`src/rtl/dff_pipe.sv`:
```
// dff_pipe: WIDTH-bit, DEPTH-stage delay pipe with valid, stall, flush, occ.
// Ports: clk, n_rst (async low), en, flush, d, d_vld -> q, q_vld, occ.
// Optional DFF_PIPE_PARITY_EN adds err_inj input and par_err output.
module dff_pipe #(
  parameter int WIDTH = 8,
  parameter int DEPTH = 4,
  parameter logic [WIDTH-1:0] RST_VAL = '0,
  localparam int OCC_W = $clog2(DEPTH + 1)
) (
  input  logic             clk,
  input  logic             n_rst,
  input  logic             en,
  input  logic             flush,
  input  logic [WIDTH-1:0] d,
  input  logic             d_vld,
`ifdef DFF_PIPE_PARITY_EN
  input  logic             err_inj,
  output logic             par_err,
`endif
  output logic [WIDTH-1:0] q,
  output logic             q_vld,
  output logic [OCC_W-1:0] occ
);

  logic [DEPTH-1:0][WIDTH-1:0] data_q;
  logic [DEPTH-1:0][WIDTH-1:0] data_d;
  logic [DEPTH-1:0]            vld_q;
  logic [DEPTH-1:0]            vld_d;
  logic [OCC_W-1:0]            occ_q;
  logic [OCC_W-1:0]            occ_d;

  always_comb begin
    data_d = data_q;
    vld_d  = vld_q;
    occ_d  = occ_q;
    if (flush) begin
      for (int i = 0; i < DEPTH; i++) begin
        data_d[i] = RST_VAL;
      end
      vld_d = '0;
      occ_d = '0;
    end else if (en) begin
      data_d[0] = d;
      vld_d[0]  = d_vld;
      for (int i = 1; i < DEPTH; i++) begin
        data_d[i] = data_q[i-1];
        vld_d[i]  = vld_q[i-1];
      end
      // In and out together leave the count unchanged.
      occ_d = occ_q
            + OCC_W'(d_vld)
            - OCC_W'(vld_q[DEPTH-1]);
    end
  end

  always_ff @(posedge clk or negedge n_rst) begin
    if (!n_rst) begin
      for (int i = 0; i < DEPTH; i++) begin
        data_q[i] <= RST_VAL;
      end
      vld_q <= '0;
      occ_q <= '0;
    end else begin
      data_q <= data_d;
      vld_q  <= vld_d;
      occ_q  <= occ_d;
    end
  end

  assign q     = data_q[DEPTH-1];
  assign q_vld = vld_q[DEPTH-1];
  assign occ   = occ_q;

`ifdef DFF_PIPE_PARITY_EN
  localparam logic RST_PAR = ^RST_VAL;

  logic [DEPTH-1:0] par_q;
  logic [DEPTH-1:0] par_d;

  always_comb begin
    par_d = par_q;
    if (flush) begin
      par_d = {DEPTH{RST_PAR}};
    end else if (en) begin
      par_d[0] = (^d) ^ err_inj;
      for (int i = 1; i < DEPTH; i++) begin
        par_d[i] = par_q[i-1];
      end
    end
  end

  always_ff @(posedge clk or negedge n_rst) begin
    if (!n_rst) begin
      par_q <= {DEPTH{RST_PAR}};
    end else begin
      par_q <= par_d;
    end
  end

  // Only a valid word can report a parity error.
  assign par_err = vld_q[DEPTH-1]
                 & ((^data_q[DEPTH-1])
                 ^ par_q[DEPTH-1]);
`endif

endmodule

```
`config.mk`:
```
export PLATFORM = ihp-sg13g2
export DESIGN_NAME = dff_pipe
export DESIGN_NICKNAME = d
export VERILOG_FILES = /design/src/rtl/dff_pipe.sv
export SDC_FILE = /design/constraint.sdc
export NUM_CORES = 1
export LEC_CHECK = 0
export ABC_AREA = 1
export BUFFER_PORTS_ARGS = -buffer_cell sg13g2_buf_2
export CAP_MARGIN = 20
export CORE_MARGIN = 24
export CORE_UTILIZATION = 45
export DETAILED_ROUTE_END_ITERATION = 16
export PLACE_DENSITY = 0.68
export SLEW_MARGIN = 0
export SYNTH_ARGS = -nofsm -noshare
export SYNTH_HDL_FRONTEND = slang
export SYNTH_SLANG_ARGS = --single-unit
export TNS_END_PERCENT = 1
```
`constraint.sdc`:
```
create_clock -name clk -period 1 [get_ports clk]
set_clock_uncertainty 0.1 [all_clocks]
set_input_delay 0.2 -clock clk [delete_from_list [all_inputs] [get_ports clk]]
set_output_delay 0.2 -clock clk [all_outputs]
set_load 0.005 [all_outputs]
```
==> results of run 1 <==
[cell usage after synthesis (all sizes together)]
library cell / number / area share, %
dfrbpq: 39 / 65
xnor2: 3 / 1.5
buf: 15 / 3.9
inv: 25 / 4.7
o21ai: 38 / 12
nor2: 3 / 0.98
nand3: 4 / 1.2
nand2: 44 / 11
nand2b: 1 / 0.31
[what timing repair did]
item                                    CTS  global route
endpoints found under the setup margin    0             1
setup buffers                             0             0
gates resized for setup                   0             5
[kinds of logic after synthesis]
group,Yosys count
and+or+nand+nor,52
xor gates and xnor gates,3
AOI/OAI and AO/OA,38
buffers and inverters,40
DFF,39
[state kept, by name (all words and copies together), names as in the netlist]
register / cells
data_q: 24
q: 8
vld_q: 4
occ: 3
[worst max-delay path, delay by kind of cell (launching register included)]
family / cells / cell delay [ns]
AND/OR/NAND/NOR: 5 / 0.36
flip-flops: 1 / 0.22
XOR/XNOR: 1 / 0.12
[final timing paths]
kind                                       from                     end  slack (ns)  cells past startpoint
max                        vld_q[3]$_DFFE_PN0P_      occ[2]$_DFFE_PN0P_        0.09                      6
min                                        d[5]   data_q[5]$_DFFE_PN0P_        0.04                      3
max reg2reg                vld_q[3]$_DFFE_PN0P_      occ[2]$_DFFE_PN0P_        0.09                      6
min reg2reg                    q[0]$_DFFE_PN0P_        q[0]$_DFFE_PN0P_        0.19                      2
max in group asynchronous                 n_rst        q[1]$_DFFE_PN0P_        0.39                      2
min in group asynchronous                 n_rst  data_q[13]$_DFFE_PN0P_        0.13                      1
[power by group]
part | switching, mW | internal (mW) | total, mW
registers | 0.0283 | 2.22 | 2.25
clock network | 0.328 | 0.332 | 0.661
logic | 0.130 | 0.0897 | 0.220
[layout make-up]
type	instances	area, sq um	area share [%]
clock buffers	9	131	3.86
clock inverters	1	5.44	0.161
inverters	25	140	4.13
multi-input cells	93	793	23.5
flip-flops and latches	39	1910	56.6
repair buffers	45	397	11.8
[metrics by stage]
stage               area (sq um)  setup TNS, ns  hold slack, ns  cells  worst slack [ns]
finish                      3380              0          0.0421    212            0.0899
global route                3380              0          0.0321    212            0.0121
CTS                         3370              0          0.0304    212            0.0245
detailed placement          3230       -0.00529           0.182    202          -0.00529
global placement            3230              0           0.177    202            0.0420
floorplan                   2950              0           0.166    172             0.163
[per-layer routing]
metal   GRT usage, %  vias to the layer above
Metal1             -                      645
Metal2          10.6                      529
Metal3          7.05                        5
Metal4        0.0570                        0
Metal5             0                        -
==> results.md, run 1 <==
- Critical path launch point type: flop
- Vias in the first global route: 1229
- Crit path largest cell delay: around 0.22 ns
- Final HPWL from detailed placement: 3600 microns
- Top routing layer in use: Metal4
- Fraction of the mapped netlist area in compound gates: 11.7%
- Clock Sink Count: 39
- Synth Net Count: 185
- Chain of cells forming the critical path: nand2_2 > xnor2_1 > nand2_2 > nand3_1 > nand3_1 > nand2_1
- Mapped cell area: 2950 sq um
- I/O Buffers: 24
- Hold violation total from the final report: 0
- Endpoint type of the worst setup path: flop
- Post-layout total power: 3.13 mW
- Metal3 Wirelength: between 2000 and 2500 microns
- Largest net degree at the start of global routing: 9
- Vias/cell: ~5.6
- Initial core utilization: 48.4%
- Type of the worst setup path: reg2reg
- Final routed wire length divided by cell count: 22.3 microns
- Global-route wire length before repair: 7670 microns
- Number of fill cells in the layout: 338
- Clock period minus worst slack: 0.910 ns
- Clock tree from TritonCTS: built
- Top-level I/O count: 25
- Buffer levels on the longest clock path: 2
- Length of routed Metal4 wiring: 33 microns
- Unrepaired setup endpoints after global routing: false
- Pre-Repair DR Iteration Count: 4
- Final setup vio count: 0
- Metal2 WL: between 2000 and 2500 microns
- Initial detailed-routing violation count: 43
- Max FO, Critical Path: 4
- Worst path slowest cell: sg13g2_dfrbpq_2
- Sequential share of the synthesized area: 64.8%
- Combinational family with the most area after synthesis: simple AND/OR/NAND/NOR gates
- Count of mapped cells out of synthesis: 172
- Most used cells in the layout excluding fill and tap cells: sg13g2_nand2_1, sg13g2_o21ai_1, sg13g2_dfrbpq_1
- N_diodes: 0
- # hold bufs at CTS: 0
- Xor/xnor cell area share of the yosys netlist: 1.48%
- Max Freq: 1.10 GHz
- Number of antenna violations at the first check in global routing: 0
- Number of max-slew violations in the final report: 0
- Total of flip-flops plus latches after synthesis: 39
- Vertical extent of the die: 129 microns
- Number of distinct standard cells referenced by the synthesized netlist: 12
- Tap Count: 0
- Overall via count from detail_route: 1179
- Clock transition at the registers of the reported paths: 0.04 ns
- # nets final: about 230
- Max-slew headroom: 91.5%
- Core occupancy in the finished layout: 55.4%
- Share of final-layout standard cells stronger than drive strength 1: a little under a quarter
- Final RePlAce weighted congestion: about 0.47
- Share of the clock period used by the worst path: roughly nine tenths
- Post-synthesis simple-gate area fraction: 13.4%
- Maximum vdd ir drop: 0.00569 V
- Power density relative to cell area: 926 nW/um^2
- Area of the die: 16600 sq um
- Class of the worst hold path: in2reg
- Global-route usage over all layers: 4.33%
- Critical path required time: around 1 ns
- Latest clock arrival within the worst-skew pair: roughly 0.22 ns
- Arrival @ worst endpoint: 0.92 ns
- Final antenna-violating net count: 0
- Multiplexer fraction of the synthesized cell area: 0%
- Residual overflow from global routing: 0
- H-Tree Level Count: 3
- Worst-Margin Slew: 0.214 ns
- Total wirelength of the detailed-routed design: between 4000 and 5000 microns
- Mean instance size in the synthesized netlist: 17.1 sq um
- Max-capacitance violation count: 0
- Placement Rows: 20
- Number of max-fanout violations in the final report: 0
- Result of the run: finished clean
- Chip width: 129 microns
- Leakage power summed over all cells: 187 nW
- Clock buffer count from CTS: 9
- Most common library cell in the layout ignoring fill and taps: sg13g2_nand2_1
- Clock root buffer: sg13g2_buf_4
- Core Region: 6100 sq um
- Synthesis-to-finish area growth: 14.6%
- DRC errors left: 0
- Yosys Warn Count: 1
No activity file was read; power rests on OpenSTA's default activity.
==> run 2, diff against run 1 <==
--- a/config.mk
+++ b/config.mk
@@ -9,9 +9,10 @@
 export BUFFER_PORTS_ARGS = -buffer_cell sg13g2_buf_2
 export CAP_MARGIN = 20
 export CORE_MARGIN = 24
-export CORE_UTILIZATION = 45
+export CORE_UTILIZATION = 55
 export DETAILED_ROUTE_END_ITERATION = 16
-export PLACE_DENSITY = 0.68
+export GPL_ROUTABILITY_DRIVEN = 0
+export PLACE_DENSITY = 0.81
 export SLEW_MARGIN = 0
 export SYNTH_ARGS = -nofsm -noshare
 export SYNTH_HDL_FRONTEND = slang
==> results.md, run 2 (synthesized netlist as in run 1, its figures left out) <==
- Post-layout total power: 3.13 mW (about the same)
- Type of the worst setup path: reg2reg (unchanged)
- Final HPWL from detailed placement: 3420 microns (was 3600 microns)
- Worst setup timing slack at the placement stage: 0.0462 ns (was -0.00529 ns)
- Clock network power share: 20.8% (was 21.1%)
- Register area: 1910 sq um (about the same)
- Most common library cell in the layout ignoring fill and taps: sg13g2_nand2_1 (unchanged)
- Cell Int Power: 2.66 mW (was 2.64 mW)
- Chip width: 121 microns (was 129 microns)
- Leakage power summed over all cells: 118 nW (was 187 nW)
- Clock period minus worst slack: 0.944 ns (was 0.910 ns)
- Initial core utilization: 59.4% (was 48.4%)
- Net switching fraction of the power: 15.2% (was 15.5%)
- Post-route cell area: 3410 sq um (was 3380 sq um)
- Origin of the worst min-delay path: d[0] (was d[5])
- Number of max-fanout violations in the final report: 0 (unchanged)
- Chain of cells forming the critical path: xnor2_1 > nor2_1 > nand2_2 > nand2_1 > nand2_1 > nand3_1 > nand2_1 (was nand2_2 > xnor2_1 > nand2_2 > nand3_1 > nand3_1 > nand2_1)
- Path depth of the worst reg2reg path: 7 (was 6)
- Number of antenna violations at the first check in global routing: 0 (unchanged)
- Share of final-layout standard cells stronger than drive strength 1: 23.7% (was 22.6%)
- Global-route usage over all layers: 4.53% (was 4.33%)
- Number of max-slew violations in the final report: 0 (unchanged)
- Max-slew headroom: 91.4% (was 91.5%)
- Top-level I/O count: 25 (unchanged)
- Worst r2r src: occ[0]$_DFFE_PN0P_ (was vld_q[3]$_DFFE_PN0P_)
- Clock transition at the registers of the reported paths: 0.04 ns (about the same)
- Max-capacitance violation count: 0 (unchanged)
- Register share of total power: 71.9% (about the same)
- R2r setup slk: 0.06 ns (was 0.09 ns)
- Core Region: 4960 sq um (was 6100 sq um)
- Critical Path End: occ[2]$_DFFE_PN0P_ (unchanged)
- Synthesis-to-finish area growth: 15.6% (was 14.6%)
- Vertical extent of the die: 121 microns (was 129 microns)
- Final antenna-violating net count: 0 (unchanged)
- # nets final: 221 (was 226)
- Tap Count: 0 (unchanged)
- Power density relative to cell area: 918 nW/um^2 (was 926 nW/um^2)
- Max Freq: 1.06 GHz (was 1.10 GHz)
- Switch Pwr: 0.475 mW (was 0.487 mW)
- Least setup slack across all paths after layout: 0.0560 ns (was 0.0899 ns)
- Max FO, Critical Path: 3 (was 4)
- Share of the clock period used by the worst path: 94.4% (was 91.0%)
- Final setup vio count: 0 (unchanged)
- Number of fill cells in the layout: 227 (was 338)
- Most used cells in the layout excluding fill and tap cells: sg13g2_nand2_1, sg13g2_o21ai_1, sg13g2_dfrbpq_1 (unchanged)
- Cell Area, Placed: 3270 sq um (was 3230 sq um)
- Residual overflow from global routing: 0 (unchanged)
- Area taken by multi-input logic gates: 786 sq um (was 793 sq um)
- Overall via count from detail_route: 1173 (was 1179)
- Area of the die: 14700 sq um (was 16600 sq um)
- Critical path launch point type: flop (unchanged)
- Buffer levels on the longest clock path: 2 (unchanged)
- Arrival @ worst endpoint: 0.95 ns (was 0.92 ns)
- Part of the total power dissipated in combinational logic: 7.3% (was 7.0%)
- Startpoint of the worst setup timing path: occ[0]$_DFFE_PN0P_ (was vld_q[3]$_DFFE_PN0P_)
- N_diodes: 0 (unchanged)
- Clock root buffer: sg13g2_buf_4 (unchanged)
- Endpoint type of the worst setup path: flop (unchanged)
- Core occupancy in the finished layout: 68.7% (was 55.4%)
- Clock tree from TritonCTS: built (unchanged)
- Clock buffer count from CTS: 9 (unchanged)
- Total wirelength of the detailed-routed design: 4400 microns (was 4720 microns)
- Number of flip-flops under the largest register name: 24 (unchanged)
- Vias in the first global route: 1212 (was 1229)
- I/O Buffers: 24 (unchanged)
- Critical path required time: 1.00 ns (was 1.01 ns)
- Class of the worst hold path: in2reg (unchanged)
- Largest net degree at the start of global routing: 9 (unchanged)
- Final routed wire length divided by cell count: 21.3 microns (was 22.3 microns)
- DRC errors left: 0 (unchanged)
- Clock Sink Count: 39 (unchanged)
- Hold violation total from the final report: 0 (unchanged)
- Maximum vdd ir drop: 0.0128 V (was 0.00569 V)
- Post-Route Hold Slack: 0.0442 ns (was 0.0421 ns)
- Worst path slowest cell: sg13g2_dfrbpq_1 (was sg13g2_dfrbpq_2)
- Global-route wire length before repair: 7160 microns (was 7670 microns)
- Initial detailed-routing violation count: 70 (was 43)
- # hold bufs at CTS: 0 (unchanged)
- Reg2reg end: occ[2]$_DFFE_PN0P_ (unchanged)
- Latest clock arrival within the worst-skew pair: 0.22 ns (about the same)
- Vias/cell: 5.67 (was 5.56)
- Crit path largest cell delay: 0.20 ns (was 0.22 ns)
- H-Tree Level Count: 3 (unchanged)
- Worst-Margin Slew: 0.217 ns (was 0.214 ns)
- Placement Rows: 18 (was 20)
- Pre-Repair DR Iteration Count: 4 (unchanged)
- Register name with the most flops: data_q (unchanged)
- Crit-path most repeated cell: sg13g2_nand2_1
- Result of the run: finished clean (unchanged)
==> run 2: final cells by class <==
type	instances	area share, %
multi-input cells	93	23.0
repair buffers	40	12.8
clock inverters	1	0.160
flip-flops and latches	39	56.1
inverters	25	4.10
clock buffers	9	3.83
==> run 2: power by group through the flow <==
stage	Clock, mW	Sequential (mW)	Combinational (mW)
after floorplan	0	2.27	0.117
after global placement	0	2.27	0.219
after detailed placement	0	2.28	0.227
after CTS	0.675	2.25	0.228
after global routing	0.735	2.26	0.255
final	0.651	2.25	0.228
==> run 2: what timing repair did <==
action	CTS	global route
resized for setup	0	2
endpoints found under the setup margin	0	1
setup buffers	0	0
==> run 2: per-layer routing <==
layer / up-vias / share of wire, % / wire length, microns / GRT usage (%)
Metal1: 633 / - / - / -
Metal4: 0 / 2.1 / 91 / 0
Metal2: 517 / 53 / 2350 / 11.7
Metal3: 23 / 44 / 1960 / 7.00
Metal5: - / 0 / 0 / 0
==> run 2: worst min-delay path by stage <==
| stage | depth (start not counted) | end | slack [ns] |
|---|---|---|---|
| after global routing | 3 | data_q[4]$_DFFE_PN0P_ | 0.03 |
| after global placement | 2 | q[1]$_DFFE_PN0P_ | 0.18 |
| final | 3 | data_q[0]$_DFFE_PN0P_ | 0.04 |
| after CTS | 3 | data_q[0]$_DFFE_PN0P_ | 0.03 |
| after detailed placement | 2 | q[3]$_DFFE_PN0P_ | 0.18 |
| after floorplan | 2 | q[0]$_DFFE_PN0P_ | 0.17 |
==> run 2: critical path: cells and delay by family, from the launching register on <==
| family | cells | cell delay, ns |
|---|---|---|
| simple gates | 6 | 0.39 |
| flops | 1 | 0.20 |
| xor+xnor | 1 | 0.13 |
==> run 2: metrics by stage <==
step / setup TNS (ns) / std cells
floorplan: 0 / 172
global placement: 0 / 197
detailed placement: 0 / 197
CTS: 0 / 207
global route: -0.00247 / 207
finish: 0 / 207
==> run 3, diff against run 2 <==
--- a/config.mk
+++ b/config.mk
@@ -8,7 +8,6 @@
 export ABC_AREA = 1
 export BUFFER_PORTS_ARGS = -buffer_cell sg13g2_buf_2
 export CAP_MARGIN = 20
-export CORE_MARGIN = 24
 export CORE_UTILIZATION = 55
 export DETAILED_ROUTE_END_ITERATION = 16
 export GPL_ROUTABILITY_DRIVEN = 0
==> constraint.sdc (replaced) <==
create_clock -name clk -period 1 [get_ports clk]
set_clock_uncertainty 0.1 [all_clocks]
set_input_delay 0.25 -clock clk [delete_from_list [all_inputs] [get_ports clk]]
set_output_delay 0.25 -clock clk [all_outputs]
set_load 0.005 [all_outputs]
==> results.md, run 3 (synthesized netlist as in run 1, its figures left out) <==
- Least setup slack across all paths after layout: 0.0999 ns (was 0.0560 ns)
- Share of final-layout standard cells stronger than drive strength 1: 25.7% (was 23.7%)
- Clock period minus worst slack: 0.900 ns (was 0.944 ns)
- Path depth of the worst reg2reg path: 7 (unchanged)
- Number of max-fanout violations in the final report: 0 (unchanged)
- Reg2reg end: occ[2]$_DFFE_PN0P_ (unchanged)
- Critical path launch point type: flop (unchanged)
- Vias in the first global route: 1237 (was 1212)
- Clock transition at the registers of the reported paths: 0.04 ns (about the same)
- Placement Rows: 18 (unchanged)
- # nets final: 224 (was 221)
- Clock Sink Count: 39 (unchanged)
- Number of placed cells counting well taps: 200 (was 197)
- Result of the run: finished clean (unchanged)
- R2r setup slk: 0.1 ns (was 0.06 ns)
- Vertical extent of the die: 108 microns (was 121 microns)
- Chain of cells forming the critical path: buf_2 (was xnor2_1 > nor2_1 > nand2_2 > nand2_1 > nand2_1 > nand3_1 > nand2_1)
- Arrival @ worst endpoint: 0.55 ns (was 0.95 ns)
- Final routed wire length divided by cell count: 21.2 microns (was 21.3 microns)
- Crit path largest cell delay: 0.23 ns (was 0.20 ns)
- Buffer levels on the longest clock path: 2 (unchanged)
- Worst path slowest cell: sg13g2_dfrbpq_1 (unchanged)
- Endpoint type of the worst setup path: output pin (was flop)
- Part of the total power dissipated in combinational logic: 7.4% (was 7.3%)
- Net switching fraction of the power: 15.4% (was 15.2%)
- Number of antenna violations at the first check in global routing: 0 (unchanged)
- Number of max-slew violations in the final report: 0 (unchanged)
- Final HPWL from detailed placement: 3520 microns (was 3420 microns)
- Initial detailed-routing violation count: 65 (was 70)
- Overall via count from detail_route: 1151 (was 1173)
- Clock root buffer: sg13g2_buf_4 (unchanged)
- Global-route usage over all layers: 5.77% (was 4.53%)
- Worst Hold Path Cells: 3 (unchanged)
- Clock buffer count from CTS: 9 (unchanged)
- Class of the worst hold path: in2reg (unchanged)
- Residual overflow from global routing: 0 (unchanged)
- Share of the clock period used by the worst path: 90.0% (was 94.4%)
- Global-route wire length before repair: 7490 microns (was 7160 microns)
- Type of the worst setup path: reg2out (was reg2reg)
- Endpoint of the worst hold path: data_q[0]$_DFFE_PN0P_ (unchanged)
- Register name with the most flops: data_q (unchanged)
- Number of fill cells in the layout: 240 (was 227)
- Latest clock arrival within the worst-skew pair: 0.23 ns (was 0.22 ns)
- Worst-Margin Slew: 0.147 ns (was 0.217 ns)
- Max FO, Critical Path: 4 (was 3)
- Switch Pwr: 0.483 mW (was 0.475 mW)
- Post-Route Hold Slack: 0.0882 ns (was 0.0442 ns)
- Most used cells in the layout excluding fill and tap cells: sg13g2_nand2_1, sg13g2_o21ai_1, sg13g2_dfrbpq_1 (unchanged)
- Core Region: 4930 sq um (was 4960 sq um)
- Worst r2r src: vld_q[3]$_DFFE_PN0P_ (was occ[0]$_DFFE_PN0P_)
- Number of flip-flops under the largest register name: 24 (unchanged)
- Final setup vio count: 0 (unchanged)
- Max-slew headroom: 94.2% (was 91.4%)
- Cell Int Power: 2.66 mW (about the same)
- Top delay family on crit path: flip-flops (was simple AND/OR/NAND/NOR gates)
- Register share of total power: 71.7% (was 71.9%)
- Tap Count: 0 (unchanged)
- H-Tree Level Count: 3 (unchanged)
- Max-capacitance violation count: 0 (unchanged)
- Count of non-filler cells in the finished layout: 210 (was 207)
- Chip width: 108 microns (was 121 microns)
- Clock tree from TritonCTS: built (unchanged)
- Leakage power summed over all cells: 112 nW (was 118 nW)
- Synthesis-to-finish area growth: 16.6% (was 15.6%)
- Initial core utilization: 59.8% (was 59.4%)
- Clock network power share: 20.9% (was 20.8%)
- Hold violation total from the final report: 0 (unchanged)
- Most common library cell in the layout ignoring fill and taps: sg13g2_nand2_1 (unchanged)
- Number of setup buffers added after CTS: 0 (unchanged)
- Largest net degree at the start of global routing: 9 (unchanged)
- Max Freq: 1.11 GHz (was 1.06 GHz)
- Maximum vdd ir drop: 0.00526 V (was 0.0128 V)
- Origin of the worst min-delay path: d[0] (unchanged)
- Setup TNS: 0 ns (unchanged)
- Critical path required time: 0.65 ns (was 1.00 ns)
- Pre-Repair DR Iteration Count: 4 (unchanged)
- Worst setup timing slack at the placement stage: -0.0464 ns (was 0.0462 ns)
- Power density relative to cell area: 914 nW/um^2 (was 918 nW/um^2)
- I/O Buffers: 24 (unchanged)
- Area of the die: 11700 sq um (was 14700 sq um)
- Vias/cell: 5.48 (was 5.67)
- Top-level I/O count: 25 (unchanged)
- Combined buffer and inverter count along the critical path: 1 (was 0)
- Total wirelength of the detailed-routed design: 4450 microns (was 4400 microns)
- # hold bufs at CTS: 0 (unchanged)
- Post-layout total power: 3.14 mW (was 3.13 mW)
- Unrepaired setup endpoints after global routing: false
- Final antenna-violating net count: 0 (unchanged)
- N_diodes: 0 (unchanged)
- DRC errors left: 0 (unchanged)
[run 3: final cells by class]
type | instances | area [sq um] | share of cell area [%]
Clock buffer | 9 | 131 | 3.80
Timing Repair Buffer | 43 | 459 | 13.4
Clock inverter | 1 | 5.44 | 0.158
Inverter | 25 | 140 | 4.07
Sequential cell | 39 | 1910 | 55.6
Multi-Input combinational cell | 93 | 789 | 23.0
[run 3: what timing repair did]
item	in CTS	in global routing
gates resized for setup	0	3
setup endpoints to repair	0	2
endpoints found under the hold margin	0	0
[run 3: per-layer routing]
metal / routed length [microns] / global-route usage, % / vias to the layer above
Metal3: 1860 / 8.59 / 14
Metal4: 31 / 0 / 0
Metal2: 2560 / 15.4 / 497
Metal1: - / - / 640
Metal5: 0 / 0 / -
[run 3: worst max-delay path by stage]
stage,slack [ns],to,start,depth (start not counted)
2_1_floorplan,0.12,data_q[10]$_DFFE_PN0P_,flush,5
3_3_place_gp,0.02,occ[1]$_DFFE_PN0P_,flush,6
3_5_place_dp,-0.05,occ[1]$_DFFE_PN0P_,flush,6
4_1_cts,0.06,occ[2]$_DFFE_PN0P_,vld_q[3]$_DFFE_PN0P_,7
5_1_grt,0.01,occ[1]$_DFFE_PN0P_,occ[0]$_DFFE_PN0P_,6
6_report,0.1,occ[1],occ[1]$_DFFE_PN0P_,1
[run 3: through the flow]
step	cell area, sq um	util (%)
2_1_floorplan	2950	-
3_3_place_gp	3290	66.7
3_5_place_dp	3290	66.7
4_1_cts	3430	69.5
5_1_grt	3440	69.7
6_report	3440	69.7
[run 3: power by group through the flow]
stage	clock, mW	sequential (mW)	combinational, mW
after detailed placement	0	2.28	0.232
after floorplan	0	2.27	0.117
final	0.655	2.25	0.233
after global placement	0	2.27	0.220
after global routing	0.730	2.26	0.261
after CTS	0.668	2.25	0.233
